Note: the PDK is modified. The flow below ran on ASAP7 with modified .lib files, in which the cells' delays, pin capacitances and power were randomly rescaled. The results are therefore not those of the original ASAP7. The other PDK files (.lef, .gds, wire RC) are unchanged.

`src/rtl/kbd_event_fifo_pkg.sv`:
```
// ---------------------------------------------------------------------------
// kbd_pkg -- shared types and constants for the keyboard event FIFO.
//
// Contents:
//   kbd_state_e   prefix decoder states (IDLE, EXT, BRK, EXT_BRK, SKIP)
//   PFX_EXT       8'hE0 extended-key prefix
//   PFX_BRK       8'hF0 key-release (break) prefix
//   PFX_PAUSE     8'hE1 Pause/Break sequence prefix
//   PAUSE_SKIP_LEN number of bytes following E1 that are discarded
//   kbd_event_t   10-bit queued event {ext, brk, code}
// ---------------------------------------------------------------------------
package kbd_pkg;

   typedef enum logic [2:0] {
      IDLE    = 3'd0,
      EXT     = 3'd1,
      BRK     = 3'd2,
      EXT_BRK = 3'd3,
      SKIP    = 3'd4
   } kbd_state_e;

   localparam logic [7:0] PFX_EXT        = 8'hE0;
   localparam logic [7:0] PFX_BRK        = 8'hF0;
   localparam logic [7:0] PFX_PAUSE      = 8'hE1;
   localparam int         PAUSE_SKIP_LEN = 7;

   typedef struct packed {
      logic       ext;
      logic       brk;
      logic [7:0] code;
   } kbd_event_t;

   localparam int EV_W = $bits(kbd_event_t);

endpackage

```
`src/rtl/kbd_event_fifo_if.sv`:
```
// ---------------------------------------------------------------------------
// kbd_event_fifo_if -- bus bundle between the PS/2 receiver / CPU side and
// the keyboard event FIFO.
//
// Signals:
//   code_tick, code   byte strobe and scancode byte from ps2_rx
//   rd_en, ovf_clr    CPU pop request and sticky-overflow clear
//   ev_valid, ev_code, ev_break, ev_ext   head event (first-word-fall-through)
//   count, ovf        fill level and sticky overflow flag
//
// Modports: master drives the inputs of the FIFO (testbench / system side),
//           slave is the FIFO itself.
// ---------------------------------------------------------------------------
interface kbd_event_fifo_if #(
   parameter int DEPTH = 8
);
   localparam int CW = $clog2(DEPTH) + 1;

   logic          code_tick;
   logic [7:0]    code;
   logic          rd_en;
   logic          ovf_clr;
   logic          ev_valid;
   logic [7:0]    ev_code;
   logic          ev_break;
   logic          ev_ext;
   logic [CW-1:0] count;
   logic          ovf;

   modport master (
      output code_tick, code, rd_en, ovf_clr,
      input  ev_valid, ev_code, ev_break, ev_ext, count, ovf
   );

   modport slave (
      input  code_tick, code, rd_en, ovf_clr,
      output ev_valid, ev_code, ev_break, ev_ext, count, ovf
   );

endinterface

```
`src/rtl/kbd_event_fifo_sync_fifo.sv`:
```
// ---------------------------------------------------------------------------
// sync_fifo -- single-clock first-word-fall-through FIFO.
//
// Parameters: WIDTH data width, DEPTH entries (power of two, >= 2).
// Ports:
//   clk, rst_n      clock, asynchronous active-low reset
//   wr_en, wr_data  push request and data
//   rd_en           pop request (ignored while empty)
//   rd_data         head entry, forced to zero while empty
//   full, empty     status
//   count           number of stored entries (0..DEPTH)
//   drop            one-cycle pulse: a push was rejected because full
// A push into a full FIFO is accepted when a pop happens in the same cycle.
// ---------------------------------------------------------------------------
module sync_fifo #(
   parameter int WIDTH = 10,
   parameter int DEPTH = 8
) (
   input  logic                       clk,
   input  logic                       rst_n,
   input  logic                       wr_en,
   input  logic [WIDTH-1:0]           wr_data,
   input  logic                       rd_en,
   output logic [WIDTH-1:0]           rd_data,
   output logic                       full,
   output logic                       empty,
   output logic [$clog2(DEPTH):0]     count,
   output logic                       drop
);
   localparam int AW = $clog2(DEPTH);
   localparam int CW = AW + 1;

   logic [WIDTH-1:0] mem_q [DEPTH];
   logic [AW-1:0]    wr_ptr_q, wr_ptr_d;
   logic [AW-1:0]    rd_ptr_q, rd_ptr_d;
   logic [CW-1:0]    count_q, count_d;
   logic             push_ok;
   logic             pop_ok;

   assign full  = (count_q == CW'(DEPTH));
   assign empty = (count_q == '0);
   assign count = count_q;

   always_comb begin
      pop_ok   = rd_en && !empty;
      // the slot freed by a simultaneous pop makes room for the push
      push_ok  = wr_en && (!full || pop_ok);
      drop     = wr_en && full && !pop_ok;
      wr_ptr_d = wr_ptr_q;
      rd_ptr_d = rd_ptr_q;
      count_d  = count_q;
      // pointers are exactly AW bits wide, so they wrap modulo DEPTH
      if (push_ok) begin
         wr_ptr_d = wr_ptr_q + 1'b1;
      end
      if (pop_ok) begin
         rd_ptr_d = rd_ptr_q + 1'b1;
      end
      case ({push_ok, pop_ok})
         2'b10:   count_d = count_q + 1'b1;
         2'b01:   count_d = count_q - 1'b1;
         default: count_d = count_q;
      endcase
   end

   always_ff @(posedge clk or negedge rst_n) begin
      if (!rst_n) begin
         wr_ptr_q <= '0;
         rd_ptr_q <= '0;
         count_q  <= '0;
      end else begin
         wr_ptr_q <= wr_ptr_d;
         rd_ptr_q <= rd_ptr_d;
         count_q  <= count_d;
      end
   end

   // storage needs no reset: stale contents are hidden by the empty gate
   always_ff @(posedge clk) begin
      if (push_ok) begin
         mem_q[wr_ptr_q] <= wr_data;
      end
   end

   assign rd_data = empty ? '0 : mem_q[rd_ptr_q];

endmodule

```
`src/rtl/kbd_event_fifo.sv`:
```
// ---------------------------------------------------------------------------
// kbd_event_fifo -- PS/2 scancode prefix decoder feeding an event FIFO.
//
// Bytes arriving with code_tick are decoded: E0 marks an extended key,
// F0 a key release, E1 starts the Pause sequence whose following seven
// bytes are swallowed. Each completed key produces one {ext,brk,code}
// event that is queued for the CPU, which reads it first-word-fall-through.
// A push into a full FIFO (with no pop that cycle) drops the event and sets
// the sticky ovf flag until ovf_clr.
//
// Ports:
//   clk    system clock
//   reset  asynchronous active-low reset
//   bus    kbd_event_fifo_if.slave (code_tick/code/rd_en/ovf_clr in,
//          ev_valid/ev_code/ev_break/ev_ext/count/ovf out)
//
// Build option: define KBD_TYPEMATIC_FILTER_EN to drop auto-repeat makes
// (same {code,ext} as the last queued make with no release in between).
// ---------------------------------------------------------------------------
module kbd_event_fifo
   import kbd_pkg::*;
#(
   parameter int DEPTH = 8
) (
   input  logic             clk,
   input  logic             reset,
   kbd_event_fifo_if.slave  bus
);
   localparam int CW = $clog2(DEPTH) + 1;

   kbd_state_e  state_q, state_d;
   logic [2:0]  skip_cnt_q, skip_cnt_d;
   logic        dec_push;
   kbd_event_t  dec_ev;
   logic        push;
   logic        fifo_drop;
   logic        fifo_full;
   logic        fifo_empty;
   logic [CW-1:0]   fifo_count;
   logic [EV_W-1:0] fifo_rd_data;
   kbd_event_t  head;
   logic        ovf_q, ovf_d;

   // ---------------- prefix decoder ----------------
   always_comb begin
      state_d    = state_q;
      skip_cnt_d = skip_cnt_q;
      dec_push   = 1'b0;
      dec_ev     = '0;
      if (bus.code_tick) begin
         case (state_q)
            IDLE: begin
               if (bus.code == PFX_EXT) begin
                  state_d = EXT;
               end else if (bus.code == PFX_BRK) begin
                  state_d = BRK;
               end else if (bus.code == PFX_PAUSE) begin
                  state_d    = SKIP;
                  skip_cnt_d = '0;
               end else begin
                  dec_push    = 1'b1;
                  dec_ev.code = bus.code;
               end
            end
            EXT: begin
               if (bus.code == PFX_BRK) begin
                  state_d = EXT_BRK;
               end else if (bus.code == PFX_EXT) begin
                  state_d = EXT;
               end else begin
                  dec_push    = 1'b1;
                  dec_ev.ext  = 1'b1;
                  dec_ev.code = bus.code;
                  state_d     = IDLE;
               end
            end
            BRK: begin
               dec_push    = 1'b1;
               dec_ev.brk  = 1'b1;
               dec_ev.code = bus.code;
               state_d     = IDLE;
            end
            EXT_BRK: begin
               dec_push    = 1'b1;
               dec_ev.ext  = 1'b1;
               dec_ev.brk  = 1'b1;
               dec_ev.code = bus.code;
               state_d     = IDLE;
            end
            SKIP: begin
               // counter holds the number of bytes already discarded
               if (skip_cnt_q == 3'(PAUSE_SKIP_LEN - 1)) begin
                  skip_cnt_d = '0;
                  state_d    = IDLE;
               end else begin
                  skip_cnt_d = skip_cnt_q + 1'b1;
               end
            end
            default: begin
               state_d    = IDLE;
               skip_cnt_d = '0;
            end
         endcase
      end
   end

   always_ff @(posedge clk or negedge reset) begin
      if (!reset) begin
         state_q    <= IDLE;
         skip_cnt_q <= '0;
      end else begin
         state_q    <= state_d;
         skip_cnt_q <= skip_cnt_d;
      end
   end

   // ---------------- auto-repeat filter ----------------
`ifdef KBD_TYPEMATIC_FILTER_EN
   logic       trk_valid_q, trk_valid_d;
   logic [8:0] trk_key_q, trk_key_d;
   logic       key_match;
   logic       is_repeat;

   always_comb begin
      trk_valid_d = trk_valid_q;
      trk_key_d   = trk_key_q;
      key_match   = trk_valid_q && (trk_key_q == {dec_ev.ext, dec_ev.code});
      is_repeat   = dec_push && !dec_ev.brk && key_match;
      if (dec_push) begin
         if (dec_ev.brk) begin
            // releasing the tracked key re-arms it; other releases do not
            if (key_match) begin
               trk_valid_d = 1'b0;
            end
         end else if (!is_repeat) begin
            trk_valid_d = 1'b1;
            trk_key_d   = {dec_ev.ext, dec_ev.code};
         end
      end
   end

   always_ff @(posedge clk or negedge reset) begin
      if (!reset) begin
         trk_valid_q <= 1'b0;
         trk_key_q   <= '0;
      end else begin
         trk_valid_q <= trk_valid_d;
         trk_key_q   <= trk_key_d;
      end
   end

   assign push = dec_push && !is_repeat;
`else
   assign push = dec_push;
`endif

   // ---------------- storage ----------------
   sync_fifo #(
      .WIDTH (EV_W),
      .DEPTH (DEPTH)
   ) u_fifo (
      .clk     (clk),
      .rst_n   (reset),
      .wr_en   (push),
      .wr_data (dec_ev),
      .rd_en   (bus.rd_en),
      .rd_data (fifo_rd_data),
      .full    (fifo_full),
      .empty   (fifo_empty),
      .count   (fifo_count),
      .drop    (fifo_drop)
   );

   // a drop wins over a coincident clear so no overflow goes unreported
   always_comb begin
      ovf_d = ovf_q;
      if (fifo_drop) begin
         ovf_d = 1'b1;
      end else if (bus.ovf_clr) begin
         ovf_d = 1'b0;
      end
   end

   always_ff @(posedge clk or negedge reset) begin
      if (!reset) begin
         ovf_q <= 1'b0;
      end else begin
         ovf_q <= ovf_d;
      end
   end

   assign head         = fifo_rd_data;
   assign bus.ev_valid = !fifo_empty;
   assign bus.ev_code  = head.code;
   assign bus.ev_break = head.brk;
   assign bus.ev_ext   = head.ext;
   assign bus.count    = fifo_count;
   assign bus.ovf      = ovf_q;

   // full status is implied by count; kept for readability of the instance
   logic unused_full;
   assign unused_full = fifo_full;

endmodule

```
`src/flat_wrapper.sv`:
```
// flat-port wrapper written by rule: the top's interface ports become plain ports
module kbd_event_fifo_flat import kbd_pkg::*;
#(
   parameter int DEPTH = 8
)
  (clk, reset, bus_code_tick, bus_code, bus_rd_en, bus_ovf_clr, bus_ev_valid, bus_ev_code, bus_ev_break, bus_ev_ext, bus_count, bus_ovf);
  kbd_event_fifo_if #(.DEPTH(DEPTH)) bus_i ();
  input  logic clk;
  input  logic reset;
  input wire logic [$bits(bus_i.code_tick)-1:0] bus_code_tick;
  input wire logic [$bits(bus_i.code)-1:0] bus_code;
  input wire logic [$bits(bus_i.rd_en)-1:0] bus_rd_en;
  input wire logic [$bits(bus_i.ovf_clr)-1:0] bus_ovf_clr;
  output wire logic [$bits(bus_i.ev_valid)-1:0] bus_ev_valid;
  output wire logic [$bits(bus_i.ev_code)-1:0] bus_ev_code;
  output wire logic [$bits(bus_i.ev_break)-1:0] bus_ev_break;
  output wire logic [$bits(bus_i.ev_ext)-1:0] bus_ev_ext;
  output wire logic [$bits(bus_i.count)-1:0] bus_count;
  output wire logic [$bits(bus_i.ovf)-1:0] bus_ovf;
  assign bus_i.code_tick = bus_code_tick;
  assign bus_i.code = bus_code;
  assign bus_i.rd_en = bus_rd_en;
  assign bus_i.ovf_clr = bus_ovf_clr;
  assign bus_ev_valid = bus_i.ev_valid;
  assign bus_ev_code = bus_i.ev_code;
  assign bus_ev_break = bus_i.ev_break;
  assign bus_ev_ext = bus_i.ev_ext;
  assign bus_count = bus_i.count;
  assign bus_ovf = bus_i.ovf;
  kbd_event_fifo #(.DEPTH(DEPTH)) u_core (.clk(clk), .reset(reset), .bus(bus_i));
endmodule
```
`config.mk`:
```
export PLATFORM = asap7
export DESIGN_NAME = kbd_event_fifo_flat
export DESIGN_NICKNAME = d
export VERILOG_FILES = /design/src/rtl/kbd_event_fifo_pkg.sv /design/src/rtl/kbd_event_fifo_if.sv /design/src/rtl/kbd_event_fifo_sync_fifo.sv /design/src/rtl/kbd_event_fifo.sv /design/src/flat_wrapper.sv
export SDC_FILE = /design/constraint.sdc
export NUM_CORES = 1
export LEC_CHECK = 0
export BC_NLDM_LIB_FILES = /design/modified/asap7sc7p5t_AO_RVT_FF_nldm_211120.lib /design/modified/asap7sc7p5t_INVBUF_RVT_FF_nldm_220122.lib /design/modified/asap7sc7p5t_OA_RVT_FF_nldm_211120.lib /design/modified/asap7sc7p5t_SIMPLE_RVT_FF_nldm_211120.lib /design/modified/asap7sc7p5t_SEQ_RVT_FF_nldm_220123.lib
export BUFFER_PORTS_ARGS = -buffer_cell BUFx2_ASAP7_75t_R
export CAP_MARGIN = 20
export CORE_MARGIN = 3
export CORE_UTILIZATION = 39
export CORNER = BC
export DETAILED_ROUTE_END_ITERATION = 7
export GPL_ROUTABILITY_DRIVEN = 0
export MAX_ROUTING_LAYER = M5
export PLACE_DENSITY = 0.68
export SLEW_MARGIN = 20
export SYNTH_ARGS = -nofsm -noshare
export SYNTH_HDL_FRONTEND = slang
export SYNTH_SLANG_ARGS = --single-unit
```
`constraint.sdc`:
```
# times in ps, capacitances in fF
create_clock -name clk -period 820 [get_ports clk]
set_input_delay 164 -clock clk [delete_from_list [all_inputs] [get_ports clk]]
set_output_delay 164 -clock clk [all_outputs]
set_load 2 [all_outputs]
```
`asap7_excerpts/config.mk`:
```
# Some lines of asap7/config.mk
# The design's config.mk overrides what is set with ?=.
export DONT_USE_CELLS          = *x1p*_ASAP7* *xp*_ASAP7*
export DONT_USE_CELLS          += SDF* ICG*
export PLACE_DENSITY ?= 0.60
export MIN_ROUTING_LAYER       ?= M2
export MIN_CLK_ROUTING_LAYER   ?= M4
export MAX_ROUTING_LAYER       ?= M7
```
`asap7_excerpts/tech.lef`:
```
# Some lines of asap7/lef/asap7_tech_1x_201209.lef
LAYER M1
  TYPE ROUTING ;
  DIRECTION VERTICAL ;
  PITCH 0.036 ;
  WIDTH 0.018 ;
END M1
LAYER M2
  TYPE ROUTING ;
  DIRECTION HORIZONTAL ;
  WIDTH 0.018 ;
  PITCH 0.045 0.036 ;
END M2
LAYER M3
  TYPE ROUTING ;
  DIRECTION VERTICAL ;
  PITCH 0.036 ;
  WIDTH 0.018 ;
END M3
LAYER M4
  TYPE ROUTING ;
  DIRECTION HORIZONTAL ;
  PITCH 0.048 ;
  WIDTH 0.024 ;
END M4
LAYER M5
  TYPE ROUTING ;
  DIRECTION VERTICAL ;
  PITCH 0.048 ;
  WIDTH 0.024 ;
END M5
LAYER M6
  TYPE ROUTING ;
  DIRECTION HORIZONTAL ;
  PITCH 0.064 ;
  WIDTH 0.032 ;
END M6
LAYER M7
  TYPE ROUTING ;
  DIRECTION VERTICAL ;
  PITCH 0.064 ;
  WIDTH 0.032 ;
  TYPE ROUTING ;
  DIRECTION VERTICAL ;
END M7
# Some lines of asap7/lef/asap7sc7p5t_28_R_1x_220121a.lef
SITE asap7sc7p5t
  CLASS CORE ;
  SIZE 0.054 BY 0.270 ;
END asap7sc7p5t
```
`asap7_excerpts/setRC.tcl`:
```
# Some lines of asap7/setRC.tcl
# Resistance in kohm and capacitance in fF, per um of wire. Final timing uses extracted values instead.
set_layer_rc -layer M2 -resistance 4.62311E-02 -capacitance 1.84542E-01
set_layer_rc -layer M3 -resistance 3.63251E-02 -capacitance 1.53955E-01
set_layer_rc -layer M4 -resistance 2.03083E-02 -capacitance 1.89434E-01
set_layer_rc -layer M5 -resistance 1.93005E-02 -capacitance 1.71593E-01
set_layer_rc -layer M6 -resistance 1.18619E-02 -capacitance 1.76146E-01
set_layer_rc -layer M7 -resistance 1.25311E-02 -capacitance 1.47030E-01
set_wire_rc -signal -resistance 3.23151E-02 -capacitance 1.73323E-01
set_wire_rc -clock -resistance 5.13971E-02 -capacitance 1.44549E-01
```
`asap7_excerpts/modified/cells.lib`:
```
/* modified .lib: these are not the original PDK's values */
/* An excerpt, not the whole library; the values are the modified ones that the flow read. Cells:
   for some kinds of gate, the type with the most instances after synthesis. It also covers part of
   the worst setup path after synthesis. Some of that path's arcs have their delay table, with only
   the index points near the path's slews and loads. Where several tables fit an arc's edges, the
   slowest sets its delay; tables that set no delay on this path are left out. The other tables are
   samples, cut to their first index points. Units and nominal conditions, the same in each file,
   are given once. Everything else is left out. */
/* /design/modified/asap7sc7p5t_AO_RVT_FF_nldm_211120.lib (modified) */
library (asap7sc7p5t_AO_RVT_FF_nldm_211120) {
  delay_model : table_lookup;
  capacitive_load_unit (1,ff);
  leakage_power_unit : "1pW";
  time_unit : "1ps";
  voltage_unit : "1V";
  nom_voltage : 0.77;
  lu_table_template (delay_template_7x7_x1) {
    variable_1 : input_net_transition;
    variable_2 : total_output_net_capacitance;
  }
  power_lut_template (power_template_7x7_x1) {
    variable_1 : input_transition_time;
    variable_2 : total_output_net_capacitance;
  }
  cell (AO21x2_ASAP7_75t_R) {
    area : 0.10206;
    leakage_power () {
      value : 112.028;
    }
    pin (Y) {
      direction : output;
      function : "(A1 * A2) + (B)";
      max_capacitance : 92.16;
      internal_power () {
        related_pin : "B";
        when : "(!A1 * !A2)";
        rise_power (power_template_7x7_x1) {
          index_1 ("5, 10");
          index_2 ("1.44, 2.88");
          values ( \
            "0.258194, 0.271121", \
            "0.245114, 0.25505" \
          );
        }
      }
    }
    pin (A1) {
      direction : input;
      capacitance : 0.470923;
    }
    pin (A2) {
      direction : input;
      capacitance : 0.483024;
    }
    pin (B) {
      direction : input;
      capacitance : 0.483216;
    }
  }
  cell (AOI21x1_ASAP7_75t_R) {
    area : 0.11664;
    pin (Y) {
      direction : output;
      function : "(!A1 * !B) + (!A2 * !B)";
      max_capacitance : 23.04;
      timing () {
        related_pin : "A2";
        timing_sense : negative_unate;
        timing_type : combinational;
        cell_rise (delay_template_7x7_x1) {
          index_1 ("5, 10");
          index_2 ("2.88, 5.76, 11.52");
          values ( \
            "16.4239, 25.563, 43.7972", \
            "17.951, 27.0859, 45.4002" \
          );
        }
      }
    }
    pin (A1) {
      direction : input;
      capacitance : 0.94224;
    }
    pin (A2) {
      direction : input;
      capacitance : 0.828225;
    }
    pin (B) {
      direction : input;
      capacitance : 0.943631;
    }
  }
}
/* /design/modified/asap7sc7p5t_INVBUF_RVT_FF_nldm_220122.lib (modified) */
library (asap7sc7p5t_INVBUF_RVT_FF_nldm_211120) {
  lu_table_template (delay_template_7x7_x1) {
    variable_1 : input_net_transition;
    variable_2 : total_output_net_capacitance;
  }
  cell (BUFx12f_ASAP7_75t_R) {
    area : 0.26244;
    pin (Y) {
      direction : output;
      function : "A";
      max_capacitance : 368.64;
      timing () {
        related_pin : "A";
        timing_sense : positive_unate;
        timing_type : combinational;
        cell_fall (delay_template_7x7_x1) {
          index_1 ("10, 20");
          index_2 ("5.76, 11.52");
          values ( \
            "18.8425, 21.2201", \
            "22.936, 25.3319" \
          );
        }
      }
    }
    pin (A) {
      direction : input;
      capacitance : 1.76919;
    }
  }
  cell (BUFx2_ASAP7_75t_R) {
    area : 0.0729;
    leakage_power () {
      value : 80.8901;
    }
    pin (Y) {
      direction : output;
      function : "A";
      max_capacitance : 92.16;
    }
    pin (A) {
      direction : input;
      capacitance : 0.392389;
    }
  }
  cell (INVx1_ASAP7_75t_R) {
    area : 0.04374;
    leakage_power () {
      value : 32.6162;
    }
    pin (Y) {
      direction : output;
      function : "!A";
      max_capacitance : 46.08;
      timing () {
        related_pin : "A";
        timing_sense : negative_unate;
        timing_type : combinational;
        cell_rise (delay_template_7x7_x1) {
          index_1 ("10, 20, 40");
          index_2 ("0.72, 1.44");
          values ( \
            "7.73729, 10.2637", \
            "10.163, 13.5189", \
            "13.5516, 18.0019" \
          );
        }
      }
    }
    pin (A) {
      direction : input;
      capacitance : 0.615344;
    }
  }
}
/* /design/modified/asap7sc7p5t_OA_RVT_FF_nldm_211120.lib (modified) */
library (asap7sc7p5t_OA_RVT_FF_nldm_211120) {
  lu_table_template (delay_template_7x7_x1) {
    variable_1 : input_net_transition;
    variable_2 : total_output_net_capacitance;
  }
  cell (OA211x2_ASAP7_75t_R) {
    area : 0.11664;
    leakage_power () {
      value : 107.673;
    }
    pin (Y) {
      direction : output;
      function : "(A1 * B * C) + (A2 * B * C)";
      max_capacitance : 92.16;
      timing () {
        related_pin : "A1";
        timing_sense : positive_unate;
        timing_type : combinational;
        cell_rise (delay_template_7x7_x1) {
          index_1 ("5, 10");
          index_2 ("1.44, 2.88, 5.76");
          values ( \
            "16.2616, 18.6845, 22.6864", \
            "17.4541, 19.7967, 23.8178" \
          );
        }
      }
    }
    pin (A1) {
      direction : input;
      capacitance : 0.546578;
    }
    pin (A2) {
      direction : input;
      capacitance : 0.576123;
    }
    pin (B) {
      direction : input;
      capacitance : 0.441387;
    }
    pin (C) {
      direction : input;
      capacitance : 0.451734;
    }
  }
}
/* /design/modified/asap7sc7p5t_SIMPLE_RVT_FF_nldm_211120.lib (modified) */
library (asap7sc7p5t_SIMPLE_RVT_FF_nldm_250407) {
  lu_table_template (delay_template_7x7) {
    variable_1 : input_net_transition;
    variable_2 : total_output_net_capacitance;
  }
  power_lut_template (power_template_7x7) {
    variable_1 : input_transition_time;
    variable_2 : total_output_net_capacitance;
  }
  cell (AND3x1_ASAP7_75t_R) {
    area : 0.08748;
    cell_leakage_power : 42.5583;
    leakage_power () {
      value : 42.5583;
    }
    pin (Y) {
      direction : output;
      function : "(A * B * C)";
      max_capacitance : 46.08;
    }
    pin (A) {
      direction : input;
      capacitance : 0.646789;
    }
    pin (B) {
      direction : input;
      capacitance : 0.606323;
    }
    pin (C) {
      direction : input;
      capacitance : 0.638963;
    }
  }
  cell (AND4x1_ASAP7_75t_R) {
    area : 0.10206;
    pin (Y) {
      direction : output;
      function : "(A * B * C * D)";
      max_capacitance : 46.08;
      timing () {
        related_pin : "A";
        timing_sense : positive_unate;
        timing_type : combinational;
        cell_rise (delay_template_7x7) {
          index_1 ("10, 20, 40");
          index_2 ("0.72, 1.44");
          values ( \
            "27.0571, 30.9217", \
            "30.5294, 34.3764", \
            "35.6, 39.5197" \
          );
        }
      }
    }
    pin (A) {
      direction : input;
      capacitance : 0.651014;
    }
    pin (B) {
      direction : input;
      capacitance : 0.60772;
    }
    pin (C) {
      direction : input;
      capacitance : 0.60599;
    }
    pin (D) {
      direction : input;
      capacitance : 0.623755;
    }
  }
  cell (FAx1_ASAP7_75t_R) {
    area : 0.20412;
    cell_leakage_power : 103.255;
    leakage_power () {
      value : 103.255;
    }
    pin (CON) {
      direction : output;
      function : "(!A * !B) + (!A * !CI) + (!B * !CI)";
      max_capacitance : 46.08;
      timing () {
        related_pin : "CI";
        timing_sense : negative_unate;
        timing_type : combinational;
        when : "(A * !B)";
        cell_fall (delay_template_7x7) {
          index_1 ("20, 40");
          index_2 ("0.72, 1.44");
          values ( \
            "11.9693, 14.4346", \
            "15.0203, 18.2702" \
          );
        }
      }
    }
    pin (SN) {
      direction : output;
      function : "(A * B * !CI) + (A * !B * CI) + (!A * B * CI) + (!A * !B * !CI)";
      max_capacitance : 46.08;
    }
    pin (A) {
      direction : input;
      capacitance : 1.51203;
    }
    pin (B) {
      direction : input;
      capacitance : 1.65907;
    }
    pin (CI) {
      direction : input;
      capacitance : 1.22195;
    }
  }
  cell (NAND2x1_ASAP7_75t_R) {
    area : 0.08748;
    cell_leakage_power : 74.4833;
    leakage_power () {
      value : 74.4833;
    }
    pin (Y) {
      direction : output;
      function : "(!A) + (!B)";
      max_capacitance : 46.08;
      timing () {
        related_pin : "A";
        timing_sense : negative_unate;
        timing_type : combinational;
        cell_rise (delay_template_7x7) {
          index_1 ("5, 10");
          index_2 ("0.72, 1.44");
          values ( \
            "6.4366, 8.09848", \
            "7.797, 9.46881" \
          );
        }
      }
    }
    pin (A) {
      direction : input;
      capacitance : 1.06819;
    }
    pin (B) {
      direction : input;
      capacitance : 1.06974;
    }
  }
  cell (NOR2x1_ASAP7_75t_R) {
    area : 0.08748;
    cell_leakage_power : 24.3126;
    leakage_power () {
      value : 24.3126;
    }
    pin (Y) {
      direction : output;
      function : "(!A * !B)";
      max_capacitance : 46.08;
      timing () {
        related_pin : "A";
        timing_sense : negative_unate;
        timing_type : combinational;
        cell_rise (delay_template_7x7) {
          index_1 ("5, 10, 20");
          index_2 ("0.72, 1.44, 2.88");
          values ( \
            "8.3746, 10.7062, 15.2666", \
            "9.87886, 12.2849, 16.8681", \
            "11.8168, 14.6855, 19.7782" \
          );
        }
      }
      internal_power () {
        related_pin : "B";
        rise_power (power_template_7x7) {
          index_1 ("5, 10");
          index_2 ("0.72, 1.44");
          values ( \
            "0.501188, 0.512771", \
            "0.488311, 0.497916" \
          );
        }
      }
    }
    pin (A) {
      direction : input;
      capacitance : 0.947813;
    }
    pin (B) {
      direction : input;
      capacitance : 0.960645;
    }
  }
  cell (OR3x1_ASAP7_75t_R) {
    area : 0.08748;
    cell_leakage_power : 77.1751;
    leakage_power () {
      value : 77.1751;
    }
    pin (Y) {
      direction : output;
      function : "(A) + (B) + (C)";
      max_capacitance : 46.08;
    }
    pin (A) {
      direction : input;
      capacitance : 0.666769;
    }
    pin (B) {
      direction : input;
      capacitance : 0.625451;
    }
    pin (C) {
      direction : input;
      capacitance : 0.659193;
    }
  }
  cell (OR4x1_ASAP7_75t_R) {
    area : 0.10206;
    pin (Y) {
      direction : output;
      function : "(A) + (B) + (C) + (D)";
      max_capacitance : 46.08;
      timing () {
        related_pin : "D";
        timing_sense : positive_unate;
        timing_type : combinational;
        cell_fall (delay_template_7x7) {
          index_1 ("5, 10");
          index_2 ("1.44, 2.88, 5.76");
          values ( \
            "26.3702, 30.7478, 38.1167", \
            "27.1076, 31.4805, 38.8488" \
          );
        }
      }
    }
    pin (A) {
      direction : input;
      capacitance : 0.670069;
    }
    pin (B) {
      direction : input;
      capacitance : 0.625918;
    }
    pin (C) {
      direction : input;
      capacitance : 0.624581;
    }
    pin (D) {
      direction : input;
      capacitance : 0.643052;
    }
  }
  cell (TIEHIx1_ASAP7_75t_R) {
    area : 0.04374;
    cell_leakage_power : 0.518908;
    leakage_power () {
      value : 0.518908;
    }
    pin (H) {
      direction : output;
      function : "1";
    }
  }
  cell (XNOR2x1_ASAP7_75t_R) {
    area : 0.17496;
    pin (Y) {
      direction : output;
      function : "(A * B) + (!A * !B)";
      max_capacitance : 46.08;
      timing () {
        related_pin : "B";
        timing_sense : positive_unate;
        timing_type : combinational;
        when : "A";
        cell_rise (delay_template_7x7) {
          index_1 ("10, 20, 40");
          index_2 ("0.72, 1.44, 2.88");
          values ( \
            "12.198, 13.3513, 15.3182", \
            "13.5756, 14.7411, 16.7236", \
            "15.6158, 16.8035, 18.8275" \
          );
        }
      }
    }
    pin (A) {
      direction : input;
      capacitance : 1.22729;
    }
    pin (B) {
      direction : input;
      capacitance : 1.24045;
    }
  }
  cell (XNOR2x2_ASAP7_75t_R) {
    area : 0.16038;
    cell_leakage_power : 94.1626;
    leakage_power () {
      value : 94.1626;
    }
    pin (Y) {
      direction : output;
      function : "(A * B) + (!A * !B)";
      max_capacitance : 92.16;
    }
    pin (A) {
      direction : input;
      capacitance : 0.790035;
    }
    pin (B) {
      direction : input;
      capacitance : 0.740468;
    }
  }
}
/* /design/modified/asap7sc7p5t_SEQ_RVT_FF_nldm_220123.lib (modified) */
library (asap7sc7p5t_SEQ_RVT_FF_nldm_220123) {
  lu_table_template (delay_template_7x7) {
    variable_1 : input_net_transition;
    variable_2 : total_output_net_capacitance;
  }
  power_lut_template (passive_power_template_7x1) {
    variable_1 : input_transition_time;
  }
  cell (DFFHQNx1_ASAP7_75t_R) {
    area : 0.2916;
    leakage_power () {
      value : 82.8839;
    }
    pin (QN) {
      direction : output;
      function : "IQN";
      max_capacitance : 46.08;
      timing () {
        related_pin : "CLK";
        timing_sense : non_unate;
        timing_type : rising_edge;
        cell_rise (delay_template_7x7) {
          index_1 ("5, 10, 20");
          index_2 ("0.72, 1.44");
          values ( \
            "44.2189, 48.5829", \
            "46.2794, 50.5913", \
            "49.6381, 54.0048" \
          );
        }
      }
    }
    pin (CLK) {
      direction : input;
      capacitance : 0.365407;
      internal_power () {
        when : "(!D * !QN)";
        fall_power (passive_power_template_7x1) {
          index_1 ("5, 10, 20");
          values ( \
            "0.781034, 0.774729, 0.769118" \
          );
        }
      }
    }
    pin (D) {
      direction : input;
      capacitance : 0.434945;
    }
    ff (IQN,IQNN) {
      clocked_on : "CLK";
      next_state : "!D";
    }
  }
}
```
(results with the modified .lib)
Word level (Yosys, flattened, before mapping)
Memory sizes are Yosys's and may differ from the RTL's.
Index checks and enable logic that the tools add are counted.
- register bits: 17
- RAM bits: 80
- bits of input ports: 13
- word-level logic and storage cells: 79
- memories kept: 1
- add/subtract/negate cells: 5
- equality and inequality tests: 16
- multiplexer cells: 34
- bitwise logic cells: 1
- reductions and logical operators: 16
- memory list (name ; depth ; bits a word ; rd ports ; clocked after memory_dff ; wr ports ; line ; source):
    u_core.u_fifo.mem_q ; 8 ; 10 ; 1 ; 0 ; 1 ; kbd_event_fifo_sync_fifo.sv:33 ; logic [WIDTH-1:0] mem_q [DEPTH];
- operators by type and width (kind ; number):
    $mux W8 ; 5
    $eq A8 B8 Y1 const B ; 3
    $mux W3 ; 8
    $pmux W8 S3 ; 1
    $mux W10 ; 2
    $pmux W3 S3 ; 2
    $mux W1 ; 12
    $add A3 B1 Y3 const B ; 3
    $pmux W4 S2 ; 1
    $eq A3 B2 Y1 const B ; 2
    $eq A3 B3 Y1 const B ; 2
    $reduce_and A5 Y1 ; 1
    $add A4 B1 Y4 const B ; 1
    $eq A4 B4 Y1 const B ; 1
    $logic_and A1 B1 Y1 ; 4
    $logic_not A4 Y1 ; 1
    $ne A2 B1 Y1 const B ; 2
    $ne A2 B2 Y1 const B ; 2
    $ne A4 B1 Y1 const B ; 1
    $reduce_bool A2 Y1 ; 2
    $sub A4 B1 Y4 const B ; 1
    $eq A3 B1 Y1 const B ; 1
    $logic_not A1 Y1 ; 3
    $logic_not A3 Y1 ; 1
    other kinds (10) ; 10

Depth between registers and ports, before layout
- depth after elaboration: 9
- depth in mapped cells: 12
- gate-level depth less buffers: 9

Modules after synthesis
Synthesis repeated with hierarchy kept, for this count alone.
- cells, all modules: 605
- area, all modules: 75.466 um^2
- by module, submodules not included (module ; times used ; cells an instance ; area an instance (um^2) ; seq. area each (um^2)):
    sync_fifo ; 1 ; 539 ; 67.126 ; 27.119
    kbd_event_fifo ; 1 ; 66 ; 8.340 ; 2.654

Worst setup path before layout
Ideal clock, no wire load.
- path kind: input to register
- from: input bus_code[1]
- to: register u_core.u_fifo.count_q[2] (netlist: u_core.u_fifo.count[2])
- arrival: 390.8 ps
- slack: 409.3 ps
- cell stages on the path: 11
- path buffers: 2
- cell sequence: OR4x1 > OR3x2 > AO22x2 > BUFx12f > BUFx12f > AOI21x1 > FAx1 > INVx1 > AND4x1 > AO21x1 > XNOR2x1
- word-level cells in the longest chain between the ends: 9
- elaborated cells on any way between the ends: 15
- ends and longest elaborated chain (element ; line ; source):
    start: declaration ; flat_wrapper.sv:11 ; input wire logic [$bits(bus_i.code)-1:0] bus_code;
    $eq A8 B8 Y1 ; kbd_event_fifo.sv:57 ; end else if (bus.code == PFX_PAUSE) begin
    $mux W1 ; kbd_event_fifo.sv:57 ;
    $mux W1 ; kbd_event_fifo.sv:55 ; end else if (bus.code == PFX_BRK) begin
    $mux W1 ; kbd_event_fifo.sv:53 ; if (bus.code == PFX_EXT) begin
    $pmux W1 S3 (*) ; kbd_event_fifo.sv:51 ; case (state_q)
    $mux W1 (*) ; kbd_event_fifo.sv:50 ; if (bus.code_tick) begin
    $logic_and A1 B1 Y1 (*) ; kbd_event_fifo_sync_fifo.sv:47 ; push_ok = wr_en && (!full || pop_ok);
    $eq A2 B1 Y1 / $eq A2 B2 Y1 (equally long branches) ; kbd_event_fifo_sync_fifo.sv:59 ; case ({push_ok, pop_ok})
    $pmux W4 S2 / $reduce_bool A2 Y1 (equally long branches) ; -- ;
    end signal: assignment ; kbd_event_fifo_sync_fifo.sv:74 ; count_q <= count_d;
    end: declaration ; kbd_event_fifo_sync_fifo.sv:36 ; logic [CW-1:0] count_q, count_d;
Every way passes the cells marked *; elsewhere a longest branch is shown, timed or not.
A chain may end at the register's enable or synchronous reset.

Worst setup path after layout
- from: register u_core.u_fifo.rd_ptr_q[0]
- to: output bus_ev_code[6]
- word-level cells in the longest chain between the ends: 2
- ends and longest elaborated chain (element ; line ; source):
    start: declaration ; kbd_event_fifo_sync_fifo.sv:35 ; logic [AW-1:0] rd_ptr_q, rd_ptr_d;
    start signal: assignment ; kbd_event_fifo_sync_fifo.sv:73 ; rd_ptr_q <= rd_ptr_d;
    $mem_v2 Z8 W10 ; -- ;
    $mux W10 ; kbd_event_fifo_sync_fifo.sv:85 ; assign rd_data = empty ? '0 : mem_q[rd_ptr_q];
    end: declaration ; flat_wrapper.sv:15 ; output wire logic [$bits(bus_i.ev_code)-1:0] bus_ev_code;
No other way between the ends.

Cells and area after synthesis, for the excerpt's cell types
- cells by type (cell ; number ; area of all instances (um^2)):
    NOR2x1 ; 82 ; 7.173
    DFFHQNx1 ; 80 ; 23.328
    AO21x2 ; 80 ; 8.165
    INVx1 ; 56 ; 2.449
    NAND2x1 ; 47 ; 4.112
    OA211x2 ; 40 ; 4.666
    BUFx2 ; 32 ; 2.333
    AND3x1 ; 22 ; 1.925
    OR3x1 ; 22 ; 1.925
    OR4x1 ; 6 ; 0.612
    XNOR2x2 ; 4 ; 0.642
    AND4x1 ; 4 ; 0.408
    XNOR2x1 ; 3 ; 0.525
    BUFx12f ; 2 ; 0.525
    AOI21x1 ; 2 ; 0.233
    FAx1 ; 1 ; 0.204
    TIEHIx1 ; 1 ; 0.044
    types not in the excerpt (19) ; 74 ; 14.216
    all cells ; 558 ; 73.483

Cell delays on the worst setup path before layout
Ideal clock, no wire load.
- path kind: input to register
- arrival at the input port: 164.0 ps
- arcs (cell ; timing arc ; edge in and out ; input slew (ps) ; output load (fF) ; arc delay (ps) ; output arrival (ps)):
    OR4x1 ; D to Y ; fall to fall ; 0.0 ; 1.86 ; 26.9 ; 190.9
    OR3x2 ; B to Y ; fall to fall ; 14.7 ; 3.37 ; 27.7 ; 218.6
    AO22x2 ; A1 to Y ; fall to fall ; 14.1 ; 1.77 ; 27.5 ; 246.1
    BUFx12f ; A to Y ; fall to fall ; 11.5 ; 9.70 ; 21.1 ; 267.2
    BUFx12f ; A to Y ; fall to fall ; 11.6 ; 6.76 ; 19.9 ; 287.1
    AOI21x1 ; A2 to Y ; fall to rise ; 9.6 ; 4.01 ; 21.4 ; 308.5
    FAx1 ; CI to CON ; rise to fall ; 37.9 ; 1.08 ; 16.3 ; 324.8
    INVx1 ; A to Y ; fall to rise ; 21.4 ; 0.65 ; 10.1 ; 334.9
    AND4x1 ; A to Y ; rise to rise ; 11.8 ; 0.48 ; 26.4 ; 361.2
    AO21x1 ; B to Y ; rise to rise ; 12.3 ; 1.23 ; 17.3 ; 378.5
    XNOR2x1 ; B to Y ; rise to rise ; 14.1 ; 0.44 ; 12.3 ; 390.8
- arrival: 390.8 ps
- required time: 800.1 ps
- slack: 409.3 ps

(results with the modified .lib)
==> results by group <==
Timing
  • Measured slew at the worst slew-check pin: 218 ps
  • Min Tclk post-route: 568 ps
  • TNS Setup: 0 ps
  • Slew Limit Headroom: roughly a third
  • Unrepaired setup endpoints after global routing: false
  • Setup Viol. Count Final: 0
  • Post-Route Skew: 3.87 ps
  • Fmax: 1.76 GHz
  • Max Transition Viols Final: 0
  • Final Hold Fails: 0
  • Period utilisation layout: 69.3%

Clocking
  • Clock Tree Buf Depth: 2
  • CTS HTree Levels: 3
  • Cts repair resizes: 0
  • TritonCTS Buffers: 9
  • CTS tree: built
  • Hold-fix buffers, CTS: 0
  • Setup bufs post-CTS: 0
  • CTS root buf: BUFx4
  • Skew-Pair Late Insertion Delay: 63 ps
  • CTS clk-pin slew, worst paths: between 20 and 25 ps
  • CTS Sinks: 97

Logic synthesis
  • Sequential share of the synthesized area: 40.5%
  • Flops & latches, synth: 97
  • Synth Instances: ~560
  • Synthesized area: 73.5 µm²
  • YS warnings: 1
  • Synth cell types: 36
  • Mean Syn Cell Area: 0.132 µm²

Floorplan
  • Site Rows: 49
  • Die height: 19.7 µm
  • Core ar.: 181 µm²
  • Boundary Pins: 29
  • Initial Util: 40.7%
  • Chip Width: just under 20 µm
  • Die Area: 389 µm²

Global routing
  • Total GRT Usage: 5.55%
  • Number of global-route vias before repair: 4150
  • First-pass GRT wire length: 2150 µm
  • Pin count of the biggest net entering global routing: 57
  • Grt total ovfl: 0

Detailed routing
  • Wl on M2: 578 µm
  • Routed length per placed instance: approximately 2 µm
  • Remaining DRCs: 0
  • Post-DRT Antenna Nets: 0
  • DRT Pass-1 Iters: 2
  • DR vias/cell: 6.85
  • Via Count: 4597
  • DR iter-0 viols: 102
  • Post-Route WL: approximately 1400 µm
  • Routed length on M3: 663 µm
  • Routed length on M4: 85 µm

Finish
  • Most frequent cells in the layout: 82 x NOR2x1, 80 x AO21x2, 80 x DFFHQNx1, 56 x INVx1, 47 x NAND2x1
  • Ratio of cells with drive above 1 in the final layout: 34.2%
  • Final std cells w/o fill: about 670
  • Area Overhead vs Synth: 4.37%
  • Layout fillers: a little under 900
  • Diodes inserted: 0
  • Final net count: 583
  • Commonest non-fill, non-tap cell in the layout: NOR2x1

Worst setup path
  • Class of the most critical setup path: reg2out
  • Worst setup SP type: flop
  • Worst reg2reg setup slack: around 480 ps
  • CP max FO: 56
  • CP Data Required Time: 656 ps
  • Critical path data arrival time: 404 ps
  • CP Capture Type: output pin

Run status
  • Status: finished, final reports clean

Min path
  • Worst Hold Class: reg2reg

Power and ir drop
  • Max VDD drop: 2.06 mV
  • Leak pwr: 0.0326 µW
  • Power Density: around 14000 nW/µm²

Placed design
  • Port buffer count: 28
  • Inst Count DP: 656
  • Detailed placement HPWL: between 900 and 1000 µm

Job
  • Maxcap violations: 0
-- flip-flops by register name, summed over array words and instances (netlist names) --
| name | flops |
|---|---|
| u_core.u_fifo.mem_q | 80 |
| u_core.u_fifo.count | 4 |
| u_core.skip_cnt_q | 3 |
| u_core.state_q | 3 |
| u_core.u_fifo.rd_ptr_q | 3 |
| u_core.u_fifo.wr_ptr_q | 3 |
| u_core.bus.ovf | 1 |
-- critical path, stage by stage (launching register included) --
cell and delay [ps]:
DFFASRHQNx1 141, BUFx6f 67, NAND2x1 22, OA211x2 18, OR3x1 12, AND3x1 22, BUFx2 22
-- synth_stat cells --
master       instances  area, µm²
INVx1               56       2.45
NAND3x1              1      0.160
AND3x1              22       1.92
XNOR2x1              3      0.525
AND4x1               4      0.408
OAI21x1              6      0.700
AOI22x1              1      0.146
AOI21x1              2      0.233
OR4x1                6      0.612
AND3x2               1      0.102
OR3x1               22       1.92
NOR2x1              82       7.17
OR2x2                1     0.0875
NAND2x1             47       4.11
INVx2                3      0.175
FAx1                 1      0.204
NAND2x2              1      0.146
XNOR2x2              4      0.642
TIEHIx1              1     0.0437
BUFx2               32       2.33
AO21x2              80       8.16
OAI22x1              1      0.146
XOR2x2               1      0.160
OA211x2             40       4.67
DFFHQNx1            80       23.3
OR5x1                3      0.350
AO22x2               1      0.146
OR3x2                1      0.102
BUFx12f              2      0.525
BUFx3                2      0.175
DFFASRHQNx1         17       6.44
AND2x2               8      0.700
OA21x2               3      0.306
BUFx6f               9       1.31
AND5x2               8       2.33
AO21x1               6      0.525
-- layer usage --
layer | vias up | part of all wire [%] | global-route usage, %
M2 | 2553 | 43 | 9.55
M1 | 1853 | - | -
M7 | - | 0 | -
M4 | 30 | 6.3 | 1.30
M3 | 161 | 49 | 8.57
M5 | 0 | 2.3 | 1.23
M6 | 0 | 0 | -
-- through the flow --
step | total power [µW] | util [%] | setup WS [ps] | hold slack (ps) | cell area [µm²]
after floorplan | 896 | - | 409 | 44.5 | 74.2
after global routing | 1080 | 42.4 | 246 | 50.0 | 76.7
after global placement | 939 | 41.4 | 343 | 46.0 | 74.9
final | 1040 | 42.4 | 252 | 48.1 | 76.7
after detailed placement | 944 | 41.4 | 341 | 47.2 | 74.9
after CTS | 1040 | 42.4 | 267 | 48.1 | 76.7
-- report_power, final --
part           internal [µW]  leakage [µW]  total [µW]  switching, µW
clock network           53.0       0.00139         102           49.4
registers                363       0.00790         459           96.3
logic                    283        0.0233         477            193
total                    699        0.0326        1040            339
-- cell families (layout without fill, tap and decap cells) --
| family | Yosys count | after routing | share of synthesized area, % |
|---|---|---|---|
| AO/OA/AOI/OAI | 140 | 140 | 20.5 |
| XOR/XNOR | 8 | 8 | 1.81 |
| adder cells (fa/ha/maj) | 1 | 1 | 0.278 |
| buffers and inverters | 104 | 103 | 9.48 |
| flip-flops | 97 | 97 | 40.5 |
| other | 1 | 17 | 0.0595 |
| AND/OR/NAND/NOR | 207 | 207 | 27.4 |
-- cell type report --
| type | instances | area [µm²] | share of cell area, % |
|---|---|---|---|
| timing repair buffer | 29 | 2.19 | 2.85 |
| multi-input combinational | 356 | 36.7 | 47.9 |
| clock inverter | 4 | 0.335 | 0.437 |
| clock buffer | 11 | 1.47 | 1.92 |
| tap | 98 | 2.86 | 3.73 |
| sequential | 97 | 29.8 | 38.8 |
| tie | 17 | 0.744 | 0.970 |
| inverter | 59 | 2.62 | 3.42 |
-- final timing paths --
kind                                                 from                        end  cells past startpoint
worst min register to register             u_core.bus.ovf             u_core.bus.ovf                      1
max in group asynchronous                           reset     u_core.u_fifo.count[2]                      1
worst min-delay path                       u_core.bus.ovf             u_core.bus.ovf                      1
worst max register to register          u_core.state_q[2]  u_core.u_fifo.mem_q[1][5]                      4
min in group asynchronous                           reset  u_core.u_fifo.rd_ptr_q[2]                      1
worst max-delay path            u_core.u_fifo.rd_ptr_q[0]             bus_ev_code[6]                      6
Power figures use the tool's default switching activity.
